### src/rtl/gumnut_pkg.sv
// Shared constants and types for the Gumnut core.
package gumnut_pkg;

  localparam int unsigned ADDR_W  = 12;
  localparam int unsigned INSTR_W = 18;

  typedef enum logic [1:0] {
    StIdle,
    StReq,
    StHold
  } fetch_state_t;

endpackage

### src/rtl/inst_fetch.sv
// Instruction fetch unit: runs one Wishbone-style read per fetch and holds the result for decode.
module inst_fetch
  import gumnut_pkg::*;
(
  input  logic               clkg,
  input  logic               rst,
  input  logic               fetch_i,
  input  logic [ADDR_W-1:0]  pc_i,
  input  logic               flush_i,
  output logic               inst_cyc_o,
  output logic               inst_stb_o,
  output logic [ADDR_W-1:0]  inst_adr_o,
  input  logic               inst_ack_i,
  input  logic [INSTR_W-1:0] inst_dat_i,
  output logic [INSTR_W-1:0] instr_o,
  output logic [ADDR_W-1:0]  instr_pc_o,
  output logic               instr_valid_o,
  input  logic               instr_ready_i,
  output logic               pc_we_o,
  output logic [ADDR_W-1:0]  pc_next_o,
  output logic               busy_o
);

  localparam logic [ADDR_W-1:0] PcInc = {{(ADDR_W-1){1'b0}}, 1'b1};

  fetch_state_t       state_q, state_d;
  logic               discard_q, discard_d;
  logic [ADDR_W-1:0]  adr_q, adr_d;
  logic [INSTR_W-1:0] instr_q, instr_d;
  logic [ADDR_W-1:0]  instr_pc_q, instr_pc_d;
  logic               pc_we_q, pc_we_d;
  logic [ADDR_W-1:0]  pc_next_q, pc_next_d;

  always_comb begin
    state_d    = state_q;
    discard_d  = discard_q;
    adr_d      = adr_q;
    instr_d    = instr_q;
    instr_pc_d = instr_pc_q;
    pc_we_d    = 1'b0;
    pc_next_d  = pc_next_q;

    unique case (state_q)
      StIdle: begin
        if (fetch_i) begin
          adr_d   = pc_i;
          state_d = StReq;
        end
      end
      StReq: begin
        // The bus cycle always runs to ack; a flush only poisons the returning data.
        if (inst_ack_i) begin
          if (discard_q || flush_i) begin
            discard_d = 1'b0;
            state_d   = StIdle;
          end else begin
            instr_d    = inst_dat_i;
            instr_pc_d = adr_q;
            state_d    = StHold;
          end
        end else if (flush_i) begin
          discard_d = 1'b1;
        end
      end
      StHold: begin
        if (flush_i || instr_ready_i) begin
          // Flush beats a same-cycle accept: no PC write.
          if (!flush_i) begin
            pc_we_d   = 1'b1;
            pc_next_d = instr_pc_q + PcInc;
          end
          if (fetch_i) begin
            adr_d   = pc_i;
            state_d = StReq;
          end else begin
            state_d = StIdle;
          end
        end
      end
      default: state_d = StIdle;
    endcase
  end

  always_ff @(posedge clkg or posedge rst) begin
    if (rst) begin
      state_q    <= StIdle;
      discard_q  <= 1'b0;
      adr_q      <= '0;
      instr_q    <= '0;
      instr_pc_q <= '0;
      pc_we_q    <= 1'b0;
      pc_next_q  <= '0;
    end else begin
      state_q    <= state_d;
      discard_q  <= discard_d;
      adr_q      <= adr_d;
      instr_q    <= instr_d;
      instr_pc_q <= instr_pc_d;
      pc_we_q    <= pc_we_d;
      pc_next_q  <= pc_next_d;
    end
  end

  assign inst_cyc_o    = (state_q == StReq);
  assign inst_stb_o    = (state_q == StReq);
  assign inst_adr_o    = adr_q;
  assign instr_o       = instr_q;
  assign instr_pc_o    = instr_pc_q;
  assign instr_valid_o = (state_q == StHold);
  assign pc_we_o       = pc_we_q;
  assign pc_next_o     = pc_next_q;
  assign busy_o        = (state_q != StIdle);

endmodule

### config.mk
export PLATFORM = asap7
export DESIGN_NAME = inst_fetch
export DESIGN_NICKNAME = d
export VERILOG_FILES = /design/src/rtl/gumnut_pkg.sv /design/src/rtl/inst_fetch.sv
export SDC_FILE = /design/constraint.sdc
export NUM_CORES = 1
export LEC_CHECK = 0
export BUFFER_PORTS_ARGS = -buffer_cell BUFx4_ASAP7_75t_R
export CAP_MARGIN = 20
export CORE_ASPECT_RATIO = 1.1
export CORE_MARGIN = 1.2
export CORE_UTILIZATION = 49
export CORNER = TC
export DETAILED_ROUTE_END_ITERATION = 8
export GPL_ROUTABILITY_DRIVEN = 0
export PLACE_DENSITY = 0.77
export SETUP_SLACK_MARGIN = 20.0
export SYNTH_ARGS = -nofsm -noshare
export SYNTH_HDL_FRONTEND = slang
export SYNTH_SLANG_ARGS = --single-unit
### constraint.sdc
# times in ps, capacitances in fF
create_clock -name clkg -period 362 [get_ports clkg]
set_input_delay 18.1 -clock clkg [delete_from_list [all_inputs] [get_ports clkg]]
set_output_delay 18.1 -clock clkg [all_outputs]
set_load 3 [all_outputs]
==> impl_metrics.tcl, run 1 <==
set metrics [dict create \
    status "complete, no violations" \
    die_h_um 11.84 \
    critPathSlowestCell "DFFASRHQNx1" \
    grtUsageTotal_pct 8.231 \
    cts-resized-gates 0 \
    seqPwrFrac_pct 35.2 \
    worst-path-stages 5 \
    numCtsBuffers 9 \
    switchingPower_mw 0.3846 \
    synth_top_cell_by_area "DFFASRHQNx1" \
    p_int_mw 0.6702 \
    post_drt_wl_per_cell_um 1.506 \
    io_buffers 94 \
    hold_path_depth 4 \
    viasPerCell 5.470 \
    post-route-util_pct 73.99 \
    synthTopCellsByCount "INVx1 (61), DFFASRHQNx1 (58), OA21x2 (45), NAND2x1 (29), OR2x2 (19)" \
    critPathMaxStageDelay_ps 86 \
    hold_class "input port to register" \
    cpMostUsedCell "INVx1" \
    path_class "register to register" \
    pwr-share-comb_pct 52.2 \
    clk_latency_ps 62 \
    startpoint "state_q[0]" \
    synth_area_um2 39.69 \
    clock-sinks 58 \
    die_w_um 10.98 \
    leakage_nw 43.99 \
    yosys-top-cells-area "DFFASRHQNx1 (55%), OA21x2 (12%), INVx1 (6.7%)" \
    grt_max_degree 59 \
    synth_cell_type_count 24 \
    wl_m4_um 70 \
    setup-tns-final_ps 0 \
    synth_seq_area_share_pct 55.40 \
    syn_inst 274 \
    synthFlopType "DFFASRHQNx1" \
    tightest_slew_ps 250.4 \
    power_density_nw_per_um2 18200 \
    routed_wirelength_um 824 \
    dp_hpwl_um 586.9 \
    setup_viol 0 \
    synth_warnings 1 \
    m3_length_um 404 \
    ant_nets 0 \
    rows 34 \
    final_hold_viol_count 0 \
    relSlewSlack_pct 21.75 \
    firstDrtPassIters 3 \
    max_cap_violations 0 \
    ff2ff_setup_slack_ps 47 \
    clkPwrFrac_pct 12.6 \
    initial_core_util_pct 50.67 \
    wl_m2_um 291 \
    grt_pass1_vias 2931 \
    rsz0062_at_grt "false" \
    asyncSetResetFlopFracSynth_pct 100.0 \
    fin_crit_sh_pct 86.88 \
    rr_startpoint "state_q[0]" \
    worst_clock_skew_ps 6.012 \
    first_iter_violations 52 \
    cts_root_buffer "BUFx2" \
    clock.fmax_mhz 3180 \
    synth_top_area_share_pct 55.40 \
    avgSynthCellArea_um2 0.1448 \
    diodes 0 \
    reg2reg_to "pc_next_o[4]" \
    ys_ff_latch 58 \
    required_ps 405 \
    critical_path.max_fanout 15 \
    area_delta_synth_final_pct 46.03 \
    path_clk_slew_ps 31 \
    cts_setup_buffers 0 \
    layout.nets 510 \
    period_needed_ps 314.5 \
    drc_errors 0 \
    die_area_um2 130.0 \
    via_count 2992 \
    grt_overflow 0 \
    drv_slew 0 \
    cts_tree "built" \
    total_power_mw 1.055 \
    synth.most_common_cell "INVx1" \
    setup.worst_path.end "pc_next_o[4]" \
    grt_pass1_wl_mm 1.378 \
    cp.buffers_inverters 2 \
    io_pins 95 \
    cp_data_arrival_time_ps 358 \
    ff2ff_path_depth 5 \
    critical_path.cell_chain "INVx1 > OR4x1 > INVx1 > AND3x1 > AO21x1" \
    vdd_drop_max_v 0.004148 \
    cp_top_family "simple AND/OR/NAND/NOR gates" \
    critical_path.startpoint_type "register" \
    htree_num_levels 3 \
    cts.hold.buffers_added 47 \
    cp-end-kind "register" \
    drive_above_1_share_pct 49.69 \
    cts.path.max_buffers 2 \
    coreArea_um2 78.32 \
    p_sw_share_pct 36.46 \
]
-- how the worst min path moves through the flow --
stage | end | start | slack, ps
floorplan | discard_q | inst_ack_i | 15
global placement | discard_q | inst_ack_i | 41
detailed placement | discard_q | inst_ack_i | 41
CTS | discard_q | inst_ack_i | 1
global route | discard_q | flush_i | 0.07
finish | discard_q | flush_i | 5
-- registers in the layout, indices dropped and copies added (netlist names) --
register    count
instr_o        18
inst_adr_o     12
instr_pc_o     12
pc_next_o      12
state_q         2
discard_q       1
pc_we_o         1
-- cells by family (layout without fill, tap and decap cells) --
logic type	count (synthesis)	after routing	share of synthesized area (%)
other	1	58	0.1102
buffers and inverters	74	222	9.552
AND/OR/NAND/NOR	70	70	15.72
flip-flops	58	58	55.40
XOR/XNOR	6	6	2.535
AO/OA/AOI/OAI	65	65	16.68
-- per-layer routing --
| metal | global-route usage [%] | vias to the layer above | part of all wire, % |
|---|---|---|---|
| M1 | - | 1178 | - |
| M3 | 16.45 | 186 | 49 |
| M2 | 17.50 | 1563 | 35 |
| M5 | 3.550 | 0 | 7.0 |
| M7 | 0 | - | 0 |
| M6 | 0 | 0 | 0 |
| M4 | 2.965 | 65 | 8.5 |
-- power by group through the flow --
stage | logic, mW | clock network [mW] | registers, mW
after global placement | 0.540 | 0 | 0.375
after floorplan | 0.363 | 0 | 0.371
after detailed placement | 0.543 | 0 | 0.378
final | 0.550 | 0.133 | 0.372
after global routing | 0.578 | 0.141 | 0.377
after CTS | 0.555 | 0.135 | 0.371
-- worst min-delay path, delay by kind of cell --
| kind | cells | cell delay, ps |
|---|---|---|
| buffers and inverters | 2 | 35 |
| AOI/OAI and AO/OA | 1 | 10 |
| and+or+nand+nor | 1 | 19 |
-- final cells by class --
class	instances	area, um2
fill	385	20.37
clock buffer	13	1.312
sequential	58	21.99
inverter	61	2.683
clock inverter	3	0.2333
tie	58	2.537
tap	68	1.983
multi-input combinational	141	13.87
timing repair buffer	145	13.36
-- placed cells by master (no fill, tap or decap), types with 3 or more instances in the layout --
cell type,count
BUFx2,58
AND3x1,4
OR3x1,4
OA21x2,45
BUFx3,3
DFFASRHQNx1,58
AND2x2,7
TIEHIx1,58
INVx1,60
OR4x1,3
BUFx4,94
NAND2x1,29
AO21x1,12
OR2x2,19
XNOR2x2,3
XNOR2x1,3
OAI21x1,4
-- stage by stage --
stage,hold WS (ps),instances,setup WS (ps),cell area [um2]
2_1_floorplan,14.74,331,107.1,42.18
3_3_place_gp,40.77,483,60.27,52.91
3_5_place_dp,41.08,483,52.98,52.91
4_1_cts,1.291,546,47.20,57.88
5_1_grt,0.06791,547,31.14,57.96
6_report,5.054,547,47.50,57.96
Power figures use the tool's default switching activity.
==> run 2, diff against run 1 <==
--- a/config.mk
+++ b/config.mk
@@ -11,6 +11,7 @@
 export CORE_MARGIN = 1.2
 export CORE_UTILIZATION = 49
 export CORNER = TC
+export CTS_BUF_LIST = BUFx16f_ASAP7_75t_R
 export DETAILED_ROUTE_END_ITERATION = 8
 export GPL_ROUTABILITY_DRIVEN = 0
 export PLACE_DENSITY = 0.77
==> constraint.sdc (replaced) <==
# times in ps, capacitances in fF
create_clock -name clkg -period 340 [get_ports clkg]
set_input_delay 17 -clock clkg [delete_from_list [all_inputs] [get_ports clkg]]
set_output_delay 17 -clock clkg [all_outputs]
set_load 3 [all_outputs]
==> run 2 against run 1 <==
Clock skew decreased by 2.4 ps. First-iteration DRC count increased by 19%. Final area decreased by 2.5%. Cell count decreased by 8.2%. Clock power increased by 110%. Total power increased by 19%. Maximum frequency increased by 15%. Sequential power increased by 7.3%. Largest cell class unchanged.
==> impl_metrics.tcl, run 2 (synthesized netlist as in run 1, its figures left out) <==
set metrics [dict create \
    layout.nets 465 \
    die_w_um 10.98 \
    drc_errors 0 \
    rsz0062_at_grt "false" \
    critPathSlowestCell "DFFASRHQNx1" \
    hold_slack_ps 2.448 \
    relSlewSlack_pct 20.26 \
    die_area_um2 130.0 \
    dp.cells 485 \
    total_power_mw 1.258 \
    critPathMaxStageDelay_ps 79 \
    status "complete, no violations" \
    coreArea_um2 78.32 \
    viasPerCell 5.490 \
    path_clk_slew_ps 10 \
    post_drt_wl_per_cell_um 1.544 \
    post-route-util_pct 72.13 \
    fin_area_um2 56.50 \
    grt_pass1_wl_mm 1.256 \
    clock.fmax_mhz 3670 \
    cts.path.max_buffers 2 \
    cts_tree "built" \
    vdd_drop_max_v 0.006433 \
    setup.worst_path.end "pc_next_o[2]" \
    drive_above_1_share_pct 44.24 \
    die_h_um 11.84 \
    setup_viol 0 \
    firstDrtPassIters 2 \
    grt_pass1_vias 2694 \
    ff2ff_setup_slack_ps 68 \
    numCtsBuffers 9 \
    ff2ff_path_depth 5 \
    drv_slew 0 \
    htree_num_levels 3 \
    mostFrequentLayoutCells "BUFx4 (94), INVx1 (61), DFFASRHQNx1 (58), TIEHIx1 (58), OA21x2 (45)" \
    fin_crit_sh_pct 80.14 \
    via_count 2756 \
    cts_setup_buffers 0 \
    cp-end-kind "register" \
    leakage_nw 44.40 \
    ant_nets 0 \
    first_iter_violations 62 \
    place_area_um2 53.09 \
    cpMostUsedCell "INVx1" \
    period_needed_ps 272.5 \
    grt_max_degree 59 \
    critical_path.max_fanout 15 \
    final_hold_viol_count 0 \
    startpoint "state_q[0]" \
    diodes 0 \
    largest_reg_flops 18 \
    critical_path.startpoint_type "register" \
    setup-tns-final_ps 0 \
    dp_hpwl_um 594.6 \
    fill_cells 428 \
    fin_ws_ps 67.54 \
    clock-sinks 58 \
    clk_latency_ps 46 \
    initial_core_util_pct 50.67 \
    critical_path.cell_chain "INVx1 > OR4x1 > INVx1 > AND3x1 > AO21x1" \
    max_cap_violations 0 \
    required_ps 365 \
    area_delta_synth_final_pct 42.36 \
    hold_class "input port to register" \
    rr_startpoint "state_q[0]" \
    layout_commonest_cell "BUFx4" \
    grtUsageTotal_pct 7.544 \
    io_pins 95 \
    rows 34 \
    pre_cts_ws_ps 72.07 \
    routed_wirelength_um 775 \
    power_density_nw_per_um2 22260 \
    reg2reg_to "pc_next_o[2]" \
    tightest_slew_ps 255.2 \
    worst_clock_skew_ps 3.639 \
    io_buffers 94 \
    cp_data_arrival_time_ps 298 \
    fin_cells 502 \
    path_class "register to register" \
    cts_root_buffer "BUFx16f" \
    grt_overflow 0 \
]
-- run 2: cell types whose count changed in the layout (fill, tap and decap cells not counted), moves of 2 or more --
cell | before | now
BUFx16f | 0 | 9
BUFx3 | 3 | 5
BUFx10 | 2 | 0
BUFx2 | 58 | 1
INVx2 | 1 | 3
INVx3 | 2 | 4
-- run 2: worst min path at each step --
stage | from | end | cells after the start
finish | pc_i[10] | inst_adr_o[10] | 2
global route | pc_i[10] | inst_adr_o[10] | 2
detailed placement | inst_ack_i | discard_q | 2
CTS | pc_i[3] | inst_adr_o[3] | 2
global placement | inst_ack_i | discard_q | 2
floorplan | inst_ack_i | discard_q | 1
-- run 2: what timing repair did --
item | 4_1_cts | 5_1_grt
hold buffers | 1 | 0
resized for setup | 0 | 0
hold endpoints to repair | 1 | 0
-- run 2: power by group --
part	switching (mW)	total, mW	internal [mW]
clock	0.0960	0.283	0.187
combinational	0.271	0.576	0.305
sequential	0.0607	0.399	0.338
-- run 2: area by class of cell --
class | count | area (um2) | share of cell area (%)
inverter | 61 | 2.683 | 4.748
clock inverter | 7 | 0.4520 | 0.8000
sequential | 58 | 21.99 | 38.92
tap | 68 | 1.983 | 3.510
tie | 58 | 2.537 | 4.490
clock buffer | 9 | 2.887 | 5.110
multi-input combinational | 141 | 13.87 | 24.54
timing repair buffer | 100 | 10.10 | 17.88
-- run 2: metal layers --
layer | up-vias | global-route usage [%] | routed length, um
M2 | 1444 | 16.22 | 290
M4 | 68 | 2.384 | 57
M1 | 1086 | - | -
M7 | - | 0 | 0
M3 | 158 | 14.06 | 349
M6 | 0 | 0 | 0
M5 | 0 | 4.808 | 78
-- run 2: critical path, delay by kind of cell, from the launching register on --
family	cells	cell delay, ps
DFF	1	79
AOI/OAI and AO/OA	1	17
buffers and inverters	2	71
and+or+nand+nor	2	83
==> run 3, diff against run 2 <==
--- a/config.mk
+++ b/config.mk
@@ -5,16 +5,17 @@
 export SDC_FILE = /design/constraint.sdc
 export NUM_CORES = 1
 export LEC_CHECK = 0
+export ABC_AREA = 1
 export BUFFER_PORTS_ARGS = -buffer_cell BUFx4_ASAP7_75t_R
 export CAP_MARGIN = 20
 export CORE_ASPECT_RATIO = 1.1
 export CORE_MARGIN = 1.2
-export CORE_UTILIZATION = 49
+export CORE_UTILIZATION = 48
 export CORNER = TC
 export CTS_BUF_LIST = BUFx16f_ASAP7_75t_R
 export DETAILED_ROUTE_END_ITERATION = 8
 export GPL_ROUTABILITY_DRIVEN = 0
-export PLACE_DENSITY = 0.77
+export PLACE_DENSITY = 0.78
 export SETUP_SLACK_MARGIN = 20.0
 export SYNTH_ARGS = -nofsm -noshare
 export SYNTH_HDL_FRONTEND = slang
==> constraint.sdc (replaced) <==
# times in ps, capacitances in fF
create_clock -name clkg -period 250 [get_ports clkg]
set_input_delay 12.5 -clock clkg [delete_from_list [all_inputs] [get_ports clkg]]
set_output_delay 12.5 -clock clkg [all_outputs]
set_load 3 [all_outputs]
==> run 3 against run 2 <==
Final area increased by 12%. Sequential share of layout area decreased by 4.3 points. Total power increased by 27%. Sequential power increased by 30%. Via count increased by 14%. Clock power increased by 33%. Global-route usage increased by 0.43 points. Critical endpoint is now inst_adr_o[9]. Clock skew increased by 2.4 ps. Clock-buffer cell count unchanged. Cell count increased by 16%. Routed wire length increased by 13%. First-iteration DRC count increased by 73%.
==> impl_metrics.tcl, run 3 <==
set metrics [dict create \
    status "complete, no violations" \
    avgSynthCellArea_um2 0.1424 \
    die_area_um2 139.7 \
    firstDrtPassIters 3 \
    cp_data_arrival_time_ps 255 \
    diodes 0 \
    synthFlopType "DFFASRHQNx1" \
    synthTopCellsByCount "INVx1 (64), DFFASRHQNx1 (58), NOR2x1 (48), AO21x1 (37), NAND2x1 (27)" \
    grt_pass1_vias 3115 \
    htree_num_levels 3 \
    coreArea_um2 86.61 \
    first_iter_violations 107 \
    synth_warnings 1 \
    numCtsBuffers 9 \
    fin_crit_sh_pct 92.07 \
    cts_root_buffer "BUFx16f" \
    rows 36 \
    syn_inst 299 \
    synth_top_cell_by_area "DFFASRHQNx1" \
    dp_hpwl_um 651.1 \
    yosys-top-cells-area "DFFASRHQNx1 (52%), NOR2x1 (9.9%), AO21x1 (7.6%)" \
    path_class "register to register" \
    reg2reg_to "inst_adr_o[9]" \
    viasPerCell 5.405 \
    tightest_slew_ps 75.39 \
    via_count 3146 \
    cts_tree "built" \
    largest_reg_flops 18 \
    relSlewSlack_pct 76.44 \
    fin_ws_ps 19.82 \
    required_ps 275 \
    setup_viol 0 \
    drc_errors 0 \
    multi_input_area_um2 16.15 \
    die_h_um 12.28 \
    synth_cell_type_count 24 \
    ys_ff_latch 58 \
    path_clk_slew_ps 10 \
    synth_area_um2 42.57 \
    io_pins 95 \
    grt_overflow 0 \
    ff2ff_path_depth 5 \
    critical_path.max_fanout 6 \
    clk_latency_ps 48 \
    fill_cells 428 \
    io_buffers 94 \
    synth_seq_area_share_pct 51.64 \
    pwr-share-comb_pct 44.0 \
    p_sw_share_pct 35.19 \
    routed_wirelength_um 875 \
    hold_class "input port to async pin" \
    rsz0062_at_grt "true" \
    grt_max_degree 45 \
    initial_core_util_pct 49.16 \
    grt_pass1_wl_mm 1.417 \
    post_drt_wl_per_cell_um 1.503 \
    total_power_mw 1.597 \
    grtUsageTotal_pct 7.974 \
    final_hold_viol_count 0 \
    asyncSetResetFlopFracSynth_pct 100.0 \
    synth_top_area_share_pct 51.64 \
    cp-end-kind "register" \
    leakage_nw 48.53 \
    pre_cts_ws_ps 4.643 \
    rr_startpoint "state_q[0]" \
    die_w_um 11.38 \
    clkPwrFrac_pct 23.6 \
    clock-sinks 58 \
    drv_slew 0 \
    layout_commonest_cell "BUFx4" \
    seqPwrFrac_pct 32.4 \
    p_int_mw 1.035 \
    worst_clock_skew_ps 6.053 \
    mostFrequentLayoutCells "BUFx4 (94), INVx1 (66), DFFASRHQNx1 (58), TIEHIx1 (58), NOR2x1 (47)" \
    vdd_drop_max_v 0.007351 \
    cts.path.max_buffers 2 \
    ant_nets 0 \
    synth.most_common_cell "INVx1" \
    critical_path.startpoint_type "register" \
    layout.nets 541 \
    setup-tns-final_ps 0 \
    max_cap_violations 0 \
    ff2ff_setup_slack_ps 20 \
    area_delta_synth_final_pct 49.21 \
    power_density_nw_per_um2 25140 \
    period_needed_ps 230.2 \
    drive_above_1_share_pct 36.86 \
    seqCellArea_um2 21.99 \
    clock.fmax_mhz 4344 \
    switchingPower_mw 0.5620 \
]
-- run 3: layout make-up --
type | count | share of cell area (%)
tie cells | 58 | 3.994
clock inverters | 7 | 0.5738
flip-flops and latches | 58 | 34.61
clock buffers | 9 | 4.544
multi-input cells | 162 | 25.43
inverters | 66 | 4.636
well taps | 72 | 3.305
repair buffers | 150 | 22.91
-- run 3: metal layers --
metal	share of wire (%)	wire length, um	vias to the layer above	GRT usage, %
M7	0	0	-	0
M6	0	0	0	0
M5	6.1	53	0	3.253
M4	8.7	76	63	3.094
M3	52	454	180	16.77
M2	33	290	1653	15.87
M1	-	-	1250	-
-- run 3: critical path, cell delays in order, from the launching register on --
cell and delay (ps):
DFFASRHQNx1 78, BUFx3 33, AND2x2 21, OA21x2 23, BUFx2 35, OAI21x1 16
-- run 3: cell families after synthesis --
family	synth area share, %
AND/OR/NAND/NOR	21.34
buffers and inverters	10.86
AO/OA/AOI/OAI	15.31
flip-flops	51.64
XOR/XNOR	0.7534
other	0.1027
-- run 3: stage by stage --
| step | hold slack (ps) | area, um2 | std cells | utilization, % |
|---|---|---|---|---|
| after floorplan | 19.25 | 45.07 | 356 | - |
| after global placement | 35.83 | 56.57 | 523 | 65.32 |
| after detailed placement | 37.09 | 56.57 | 523 | 65.32 |
| after CTS | 3.750 | 62.56 | 575 | 72.24 |
| after global routing | 1.898 | 63.53 | 582 | 73.35 |
| final | 2.235 | 63.53 | 582 | 73.35 |
-- run 3: worst max path at each step --
stage | start | endpoint | slack (ps) | cells after the start
after detailed placement | state_q[1] | instr_o[8] | 5 | 7
after global routing | state_q[0] | inst_adr_o[3] | 13 | 5
final | state_q[0] | inst_adr_o[9] | 20 | 5
after floorplan | state_q[0] | inst_adr_o[0] | 5 | 8
after global placement | state_q[0] | inst_adr_o[9] | 10 | 7
after CTS | state_q[0] | inst_adr_o[6] | 22 | 5
-- run 3: repair_timing --
item,CTS,global route
endpoints found under the hold margin,44,0
setup buffers,4,7
pin swaps,2,2
gates cloned,1,0
resized for setup,0,6
endpoints found under the setup margin,44,42
hold buffers,31,0
-- run 3: power groups by stage --
stage	combinational [mW]	clock [mW]	sequential [mW]
2_1_floorplan	0.425	0	0.515
3_3_place_gp	0.666	0	0.521
3_5_place_dp	0.673	0	0.522
4_1_cts	0.688	0.379	0.520
5_1_grt	0.735	0.389	0.525
6_report	0.702	0.377	0.518
